===== config.mk =====
export PLATFORM = ihp-sg13g2
export DESIGN_NAME = fetch_queue_stage
export DESIGN_NICKNAME = d
export VERILOG_FILES = /design/src/rtl/fetch_queue_stage_pkg.sv /design/src/rtl/fetch_queue_stage_fifo.sv /design/src/rtl/fetch_queue_stage.sv
export SDC_FILE = /design/constraint.sdc
export NUM_CORES = 1
export LEC_CHECK = 0
export BUFFER_PORTS_ARGS = -buffer_cell sg13g2_buf_1
export CORE_ASPECT_RATIO = 0.75
export CORE_MARGIN = 25
export CORE_UTILIZATION = 50
export DETAILED_ROUTE_END_ITERATION = 8
export HOLD_SLACK_MARGIN = 0.05
export PLACE_DENSITY = 0.79
export SLEW_MARGIN = 20
export SYNTH_ARGS = -nofsm -noshare
export SYNTH_HDL_FRONTEND = slang
export SYNTH_SLANG_ARGS = --single-unit

===== constraint.sdc =====
create_clock -name clk -period 6.4 [get_ports clk]
set_input_delay 1.28 -clock clk [delete_from_list [all_inputs] [get_ports clk]]
set_output_delay 1.28 -clock clk [all_outputs]
set_load 0.02 [all_outputs]

===== src/rtl/fetch_queue_stage_pkg.sv =====
// Shared fetch definitions: NOP encoding, PC step and the queued entry layout.
// Decode imports the same package so both sides agree on the entry format.
package fetch_queue_stage_pkg;

    localparam logic [31:0] NOP_WORD        = 32'h3400_0000;  // ori $zero,$zero,0
    localparam logic [31:0] PC_INC          = 32'd4;
    localparam int          ENTRY_W         = 64;
    localparam int          ENTRY_PC_LSB    = 32;
    localparam int          ENTRY_INSTR_LSB = 0;

    typedef struct packed {
        logic [31:0] pc;
        logic [31:0] instr;
    } fetch_entry_t;

    function automatic logic [31:0] align_pc(input logic [31:0] p);
        return p & ~32'h3;
    endfunction

endpackage


===== src/rtl/fetch_queue_stage_fifo.sv =====
// Synchronous FIFO for fetched entries; flush beats push/pop, async active-high reset.
module fetch_fifo #(
    parameter int WIDTH = 64,
    parameter int DEPTH = 4
) (
    input  logic                     clk,
    input  logic                     rst,
    input  logic                     flush,
    input  logic                     push,
    input  logic                     pop,
    input  logic [WIDTH-1:0]         wdata,
    output logic [WIDTH-1:0]         rdata,
    output logic [$clog2(DEPTH):0]   count
);
    localparam int AW = $clog2(DEPTH);

    logic [WIDTH-1:0] mem [DEPTH];
    logic [AW-1:0]    wr_ptr, rd_ptr;
    logic             do_push, do_pop;

    assign do_push = push && !flush;
    assign do_pop  = pop && !flush && (count != '0);
    assign rdata   = mem[rd_ptr];

    // Storage is reset so the head reads as zero straight out of reset.
    always_ff @(posedge clk or posedge rst) begin
        if (rst) begin
            wr_ptr <= '0;
            rd_ptr <= '0;
            count  <= '0;
            for (int i = 0; i < DEPTH; i++) mem[i] <= '0;
        end else if (flush) begin
            wr_ptr <= '0;
            rd_ptr <= '0;
            count  <= '0;
        end else begin
            if (do_push) begin
                mem[wr_ptr] <= wdata;
                wr_ptr      <= wr_ptr + 1'b1;
            end
            if (do_pop) rd_ptr <= rd_ptr + 1'b1;
            case ({do_push, do_pop})
                2'b10:   count <= count + 1'b1;
                2'b01:   count <= count - 1'b1;
                default: count <= count;
            endcase
        end
    end

endmodule


===== src/rtl/fetch_queue_stage.sv =====
// Decoupled instruction fetch: owns the PC, drives a 1-cycle-latency ROM and buffers
// {pc, instr} pairs for decode. Redirect flushes everything and restarts fetch.
module fetch_queue_stage
    import fetch_queue_stage_pkg::*;
#(
    parameter int          ADDR_WIDTH = 10,
    parameter int          DEPTH      = 4,
    parameter logic [31:0] RESET_PC   = 32'h0000_0000,
    parameter logic [31:0] NOP_INSTR  = NOP_WORD
) (
    input  logic                      clk,
    input  logic                      reset,
    output logic [ADDR_WIDTH-1:0]     rom_addr_out,
    input  logic [31:0]               rom_data_in,
    input  logic                      redirect_in,
    input  logic [31:0]               redirect_pc_in,
    input  logic                      out_ready_in,
    output logic                      out_valid_out,
    output logic [31:0]               instr_out,
    output logic [31:0]               pc_out,
    output logic [31:0]               pc_seq_out,
    output logic [$clog2(DEPTH):0]    count_out
);
    localparam int             CW        = $clog2(DEPTH) + 1;
    localparam logic [CW:0]    DEPTH_OCC = (CW + 1)'(DEPTH);

    logic [31:0]  pc, req_pc;
    logic         inflight;
    logic [CW:0]  occ;
    logic         issue, push, pop;
    fetch_entry_t push_entry, head;

    // An in-flight request already owns a slot, so a return never meets a full queue.
    assign occ   = {1'b0, count_out} + {{CW{1'b0}}, inflight};
    assign issue = !redirect_in && (occ < DEPTH_OCC);
    assign push  = inflight && !redirect_in;
    assign pop   = out_valid_out && out_ready_in;

    assign rom_addr_out     = pc[ADDR_WIDTH+1:2];
    assign push_entry.pc    = req_pc;
    assign push_entry.instr = rom_data_in;

    always_ff @(posedge clk or posedge reset) begin
        if (reset) begin
            pc       <= RESET_PC;
            req_pc   <= '0;
            inflight <= 1'b0;
        end else if (redirect_in) begin
            pc       <= align_pc(redirect_pc_in);
            inflight <= 1'b0;
        end else if (issue) begin
            pc       <= pc + PC_INC;
            req_pc   <= pc;
            inflight <= 1'b1;
        end else begin
            inflight <= 1'b0;
        end
    end

    fetch_fifo #(
        .WIDTH (ENTRY_W),
        .DEPTH (DEPTH)
    ) u_fifo (
        .clk   (clk),
        .rst   (reset),
        .flush (redirect_in),
        .push  (push),
        .pop   (pop),
        .wdata (push_entry),
        .rdata (head),
        .count (count_out)
    );

    assign out_valid_out = (count_out != '0);
    assign instr_out     = out_valid_out ? head.instr : NOP_INSTR;
    assign pc_out        = head.pc;
    assign pc_seq_out    = head.pc + PC_INC;

endmodule


==> flow_metrics.tcl, run 1 <==
set metrics [dict create \
    status "finished clean" \
    ys_seq_area_frac 0.5818 \
    nets 1370 \
    drive_gt1_frac 0.04151 \
    clock_latency_ns 0.30 \
    crit_buf_inv 5 \
    required_ns 5.12 \
    cp_max_fo 8 \
    whs_ns 0.3137 \
    post_cts_resized 0 \
    worstSetupPathType "flip-flop to primary output" \
    hold_buffers 0 \
    insertedDiodeCount 0 \
    cts_root_buffer "buf_8" \
    drc 0 \
    slew_headroom 0.6886 \
    netlist_instances 1034 \
    clock_sinks 316 \
    tap_cells 0 \
    crit_arrival_ns 3.11 \
    vdd_drop_max_uv 3070 \
    power_density_nw_per_um2 210.0 \
    synthXorXnorAreaFrac 0.03546 \
    ys.flop_type "dfrbpq_1" \
    cpMostUsedCell "buf_1" \
    yosys_register_bits 316 \
    grt_pass1_vias 9870 \
    synth-compound-area-share 0.01070 \
    grt_pass1_wl_um 73480 \
    tightest_slew_ns 0.7808 \
    yosysMostFrequentCell "dfrbpq_1" \
    globalplace.congestion 0.5230 \
    drv_cap 0 \
    finalInstanceArea_sq_um 30090 \
    path_delay_family "buffers and inverters" \
    wirelength_um 48140 \
    syn_area_sq_um 26610 \
    leakage_nw 1606 \
    crit_path_cell_trace "buf_1 -> buf_1 -> buf_1 -> buf_1 -> mux4_1 -> and2_1 -> and3_1 -> and3_1 -> nand4_1 -> xnor2_1 -> buf_1" \
    setup_viol 0 \
    finalCritPeriodShare 0.6860 \
    syn_area_per_cell_sq_um 25.73 \
    synth_comb_area_leader "multiplexers" \
    grt_use_total 0.07899 \
    synth.area.top_cells "dfrbpq_1 (58%), mux2_1 (19%), mux4_1 (8.7%)" \
    fin_skew_ns 0.008804 \
    overflow 0 \
    fmax_mhz 227.8 \
    drt_iter0_drc 435 \
    report.final.slew_viol_count 0 \
    fp-row-count 52 \
    wl_per_cell_um 37.00 \
    core_sq_um 52270 \
    dp_hpwl_um 36740 \
    fin_crit_ns 4.390 \
    port_buffers 171 \
    finalSetupTns_ns 0 \
    antenna_found_initial 0 \
    dpl_cell_area_sq_um 28050 \
    hold_violations 0 \
    drv_fanout 0 \
    area_growth_pct 13.08 \
    cts_setup_buffers 0 \
    grt_setup_unrepaired "no" \
    synth_area_leader_cell "dfrbpq_1" \
    n_fill_cell 2514 \
    slowest_stage "buf_1" \
    initial_utilization 0.5091 \
    cts_max_path_buffers 3 \
    first_pass_iters 4 \
    hp-class "flip-flop to flip-flop" \
    synth_top_cell_area_share 0.5818 \
    vias 8806 \
    synthSimpleGateAreaFrac 0.05953 \
    yosysUniqueCellTypes 29 \
    ios 178 \
    die_x_um 316.4 \
    synth_warnings 1 \
    viasPerCell 6.769 \
    clkTransAtPathRegs_ns 0.02 \
    max_stage_delay_ns 0.46 \
    start_kind "flip-flop" \
    critPathCaptureType "primary output" \
    die_area_sq_um 79020 \
    yosys-top-cells-count "dfrbpq_1 (316), mux2_1 (283), buf_1 (76)" \
    cts_tree "built" \
    numCtsBuffers 49 \
    ant_nets 0 \
    die_h_um 249.8 \
    grt_max_degree 9 \
    ctsHtreeMaxLevel 3 \
    muxShareOfSynthArea 0.2803 \
]
## cell usage in the layout, fill, tap and decap left out, drive strengths merged, types with 4 or more instances in the layout
cell    instances
buf           351
dfrbpq        316
mux2          283
mux4           61
nand2          56
xnor2          38
and2           35
xor2           27
o21ai          27
nand3          19
nand4          17
nor2           15
inv            15
nor3            8
nor4            7
and3            6
tielo           4
## cell type report
class | count | area, sq um | area share
flip-flops and latches | 316 | 15480 | 0.5145
multi-input cells | 615 | 10270 | 0.3414
repair buffers | 302 | 2192 | 0.07285
clock buffers | 49 | 2027 | 0.06736
inverters | 14 | 78.02 | 0.002593
tie cells | 4 | 29.03 | 0.0009648
clock inverters | 1 | 10.89 | 0.0003618
## path summary, 6_finish.rpt
path	to	slack, ns	start	cells after the start
worst max-delay path	pc_seq_out[31]	2.01	u_fifo.rd_ptr[0]	11
worst max register to register	u_fifo.mem[217]	4.34	inflight	6
min in group asynchronous	u_fifo.mem[255]	1.19	reset	2
worst min register to register	u_fifo.mem[218]	0.31	u_fifo.mem[218]	1
worst min-delay path	u_fifo.mem[218]	0.31	u_fifo.mem[218]	1
max in group asynchronous	pc[12]	3.51	reset	9
## worst reg2reg max path, delay by kind of cell (launching register included)
family / cells / stage delay [ns]
buffers and inverters: 4 / 0.99
AND/OR/NAND/NOR: 1 / 0.48
flip-flops: 1 / 0.26
multiplexers: 1 / 0.23
## flip-flops by register name, summed over array words and instances (netlist names)
name	cells
inflight	1
pc	30
req_pc	30
u_fifo.mem	248
u_fifo.rd_ptr	2
u_fifo.count	3
u_fifo.wr_ptr	2
## per-stage QoR
| step | power (W) | cells | utilization | worst slack (ns) |
|---|---|---|---|---|
| 2_1_floorplan | 0.004444 | 1037 | - | 2.223 |
| 3_3_place_gp | 0.004747 | 1251 | 0.5367 | 2.411 |
| 3_5_place_dp | 0.004787 | 1251 | 0.5367 | 2.304 |
| 4_1_cts | 0.006353 | 1301 | 0.5756 | 1.965 |
| 5_1_grt | 0.006542 | 1301 | 0.5756 | 1.805 |
| 6_report | 0.006318 | 1301 | 0.5756 | 2.010 |
## logic make-up after synthesis
kind of cell / count (synthesis)
AOI/OAI and AO/OA: 31
buffers and inverters: 102
DFF: 316
other: 1
muxes: 344
and+or+nand+nor: 175
xor gates and xnor gates: 65
## where the power goes
part           total (W)  internal [W]  switching (W)
sequential       0.00364       0.00342       0.000219
clock            0.00156       0.00101       0.000551
combinational    0.00112      0.000578       0.000540
total            0.00632       0.00501        0.00131
## per-layer routing
metal | vias up | global-route usage | routed length [um]
Metal2 | 4194 | 0.1865 | 25370
Metal1 | 4548 | - | -
Metal4 | 0 | 0.0002713 | 376
Metal3 | 64 | 0.1342 | 22390
Metal5 | - | 0 | 0
(Power assumes the default switching activity.)
==> run 2, diff against run 1 <==
--- a/config.mk
+++ b/config.mk
@@ -11,7 +11,7 @@
 export CORE_UTILIZATION = 50
 export DETAILED_ROUTE_END_ITERATION = 8
 export HOLD_SLACK_MARGIN = 0.05
-export PLACE_DENSITY = 0.79
+export PLACE_DENSITY = 0.76
 export SLEW_MARGIN = 20
 export SYNTH_ARGS = -nofsm -noshare
 export SYNTH_HDL_FRONTEND = slang
==> constraint.sdc (replaced) <==
create_clock -name clk -period 4.2 [get_ports clk]
set_input_delay 0.84 -clock clk [delete_from_list [all_inputs] [get_ports clk]]
set_output_delay 0.84 -clock clk [all_outputs]
set_load 0.02 [all_outputs]
==> run 2 against run 1 <==
Net effect: critical path type unchanged; largest cell class unchanged; non-clock buffer count increased by 1; first-iteration DRC count increased by 11%; critical endpoint is now pc_seq_out[26]; via count about the same; total power increased by 52%.
==> flow_metrics.tcl, run 2 (synthesis results as in run 1) <==
set metrics [dict create \
    hp-class "flip-flop to flip-flop" \
    fp-row-count 52 \
    first_pass_iters 4 \
    drive_gt1_frac 0.04301 \
    die_area_sq_um 79020 \
    wl_metal2_um 24820 \
    hold_violations 0 \
    insertedDiodeCount 0 \
    dp_hpwl_um 37180 \
    wirelength_um 48670 \
    nets 1371 \
    grt_pass1_vias 9763 \
    crit_path_cell_trace "buf_1 -> buf_1 -> mux4_1 -> nand4_1 -> or4_1 -> nor3_1 -> buf_1 -> nand3_1 -> xnor2_1 -> buf_1" \
    final_cell_mix "dfrbpq_1 (316), buf_1 (301), mux2_1 (283), mux4_1 (61), nand2_1 (56)" \
    power.total_w 0.009632 \
    cts_max_path_buffers 3 \
    fin_skew_ns 0.008667 \
    r2r_cells 6 \
    cts_tree "built" \
    start_kind "flip-flop" \
    drv_cap 0 \
    hold_buffers 0 \
    critPathCaptureType "primary output" \
    largest_register_ffs 248 \
    port_buffers 171 \
    post_cts_resized 0 \
    holdPathEnd "u_fifo.mem[242]" \
    drt_iter0_drc 484 \
    ant_nets 0 \
    slew_headroom 0.6379 \
    holdPathStages 1 \
    ctsHtreeMaxLevel 3 \
    drc 0 \
    leakage_nw 1612 \
    core_sq_um 52270 \
    fin_crit_ns 3.626 \
    viasPerCell 6.766 \
    vias 8809 \
    antenna_found_initial 0 \
    report.final.slew_viol_count 0 \
    timing.rr.end "pc[29]" \
    cp_max_fo 8 \
    grt_pass1_wl_um 72840 \
    metal3_length_um 23610 \
    crit_arrival_ns 2.79 \
    wl_per_cell_um 37.38 \
    cts_setup_buffers 0 \
    setup_viol 0 \
    clock_latency_ns 0.31 \
    status "finished clean" \
    tightest_slew_ns 0.9078 \
    numCtsBuffers 49 \
    n_fill_cell 2497 \
    ios 178 \
    globalplace.congestion 0.5163 \
    fmax_mhz 275.8 \
    min_from "u_fifo.mem[242]" \
    grt_setup_unrepaired "no" \
    finalSetupTns_ns 0 \
    regToRegStartpoint "inflight" \
    vdd_drop_max_uv 5776 \
    drv_fanout 0 \
    cts_root_buffer "buf_8" \
    overflow 0 \
    grt_max_degree 9 \
    die_x_um 316.4 \
    clock_sinks 316 \
    power_density_nw_per_um2 320.0 \
    required_ns 3.36 \
    routed-wl-metal4_um 233 \
    area_growth_pct 13.12 \
    cpMostUsedCell "buf_1" \
    die_h_um 249.8 \
    grt_use_total 0.07942 \
    r2r_setup_slack_ns 2.08 \
    top_register "u_fifo.mem" \
    max_stage_delay_ns 0.40 \
    tap_cells 0 \
    clkTransAtPathRegs_ns 0.03 \
    finalCritPeriodShare 0.8634 \
    initial_utilization 0.5091 \
    mostFrequentLayoutCell "dfrbpq_1" \
    worstSetupPathType "flip-flop to primary output" \
    slowest_stage "buf_1" \
    reg_top3 "u_fifo.mem (248), pc (30), req_pc (30)" \
]
-- run 2: cell count changes in the layout (fill, tap and decap cells not counted) --
cell,before,now
buf_2,0,2
buf_1,302,301
-- run 2: metrics by stage --
stage | instance area (sq um) | hold slack, ns | setup slack [ns] | std cells | utilization
2_1_floorplan | 26630 | 0.2986 | 0.4628 | 1037 | -
3_3_place_gp | 28060 | 0.3075 | 0.9194 | 1252 | 0.5369
3_5_place_dp | 28060 | 0.3092 | 0.8741 | 1252 | 0.5369
4_1_cts | 30100 | 0.3166 | 0.5105 | 1302 | 0.5758
5_1_grt | 30100 | 0.3195 | 0.3103 | 1302 | 0.5758
6_report | 30100 | 0.3141 | 0.5736 | 1302 | 0.5758
-- run 2: layout make-up --
cell class	instances	area, sq um	share of cell area
multi-input cells	615	10270	0.3412
clock buffers	49	2027	0.06733
flip-flops and latches	316	15480	0.5143
repair buffers	303	2203	0.07318
inverters	14	78.02	0.002592
tie cells	4	29.03	0.0009645
clock inverters	1	10.89	0.0003617
-- run 2: power by group --
part           switching, W  internal (W)  total (W)
Combinational      0.000829      0.000881    0.00171
Sequential         0.000336       0.00521    0.00554
Clock              0.000838       0.00154    0.00238
Total               0.00200       0.00763    0.00963
-- run 2: worst max-delay path by stage --
stage,startpoint,end,slack [ns],cells past startpoint
2_1_floorplan,reset,inflight,0.46,1
3_3_place_gp,u_fifo.rd_ptr[0],pc_seq_out[28],0.92,10
3_5_place_dp,u_fifo.rd_ptr[0],pc_seq_out[26],0.87,10
4_1_cts,u_fifo.rd_ptr[0],pc_seq_out[30],0.51,10
5_1_grt,u_fifo.rd_ptr[0],pc_seq_out[30],0.31,10
6_report,u_fifo.rd_ptr[0],pc_seq_out[26],0.57,10
-- run 2: routing by layer --
layer / up-vias / part of all wire / global-route usage
Metal1: 4540 / - / -
Metal2: 4212 / 0.51 / 0.1800
Metal3: 57 / 0.49 / 0.1411
Metal4: 0 / 0.0048 / 0
Metal5: - / 0 / 0
-- run 2: critical path: cells and delay by family, from the launching register on --
family | cells | cell delay (ns)
multiplexers | 1 | 0.36
flip-flops | 1 | 0.26
buffers and inverters | 4 | 1.01
AND/OR/NAND/NOR | 4 | 0.74
XOR/XNOR | 1 | 0.11
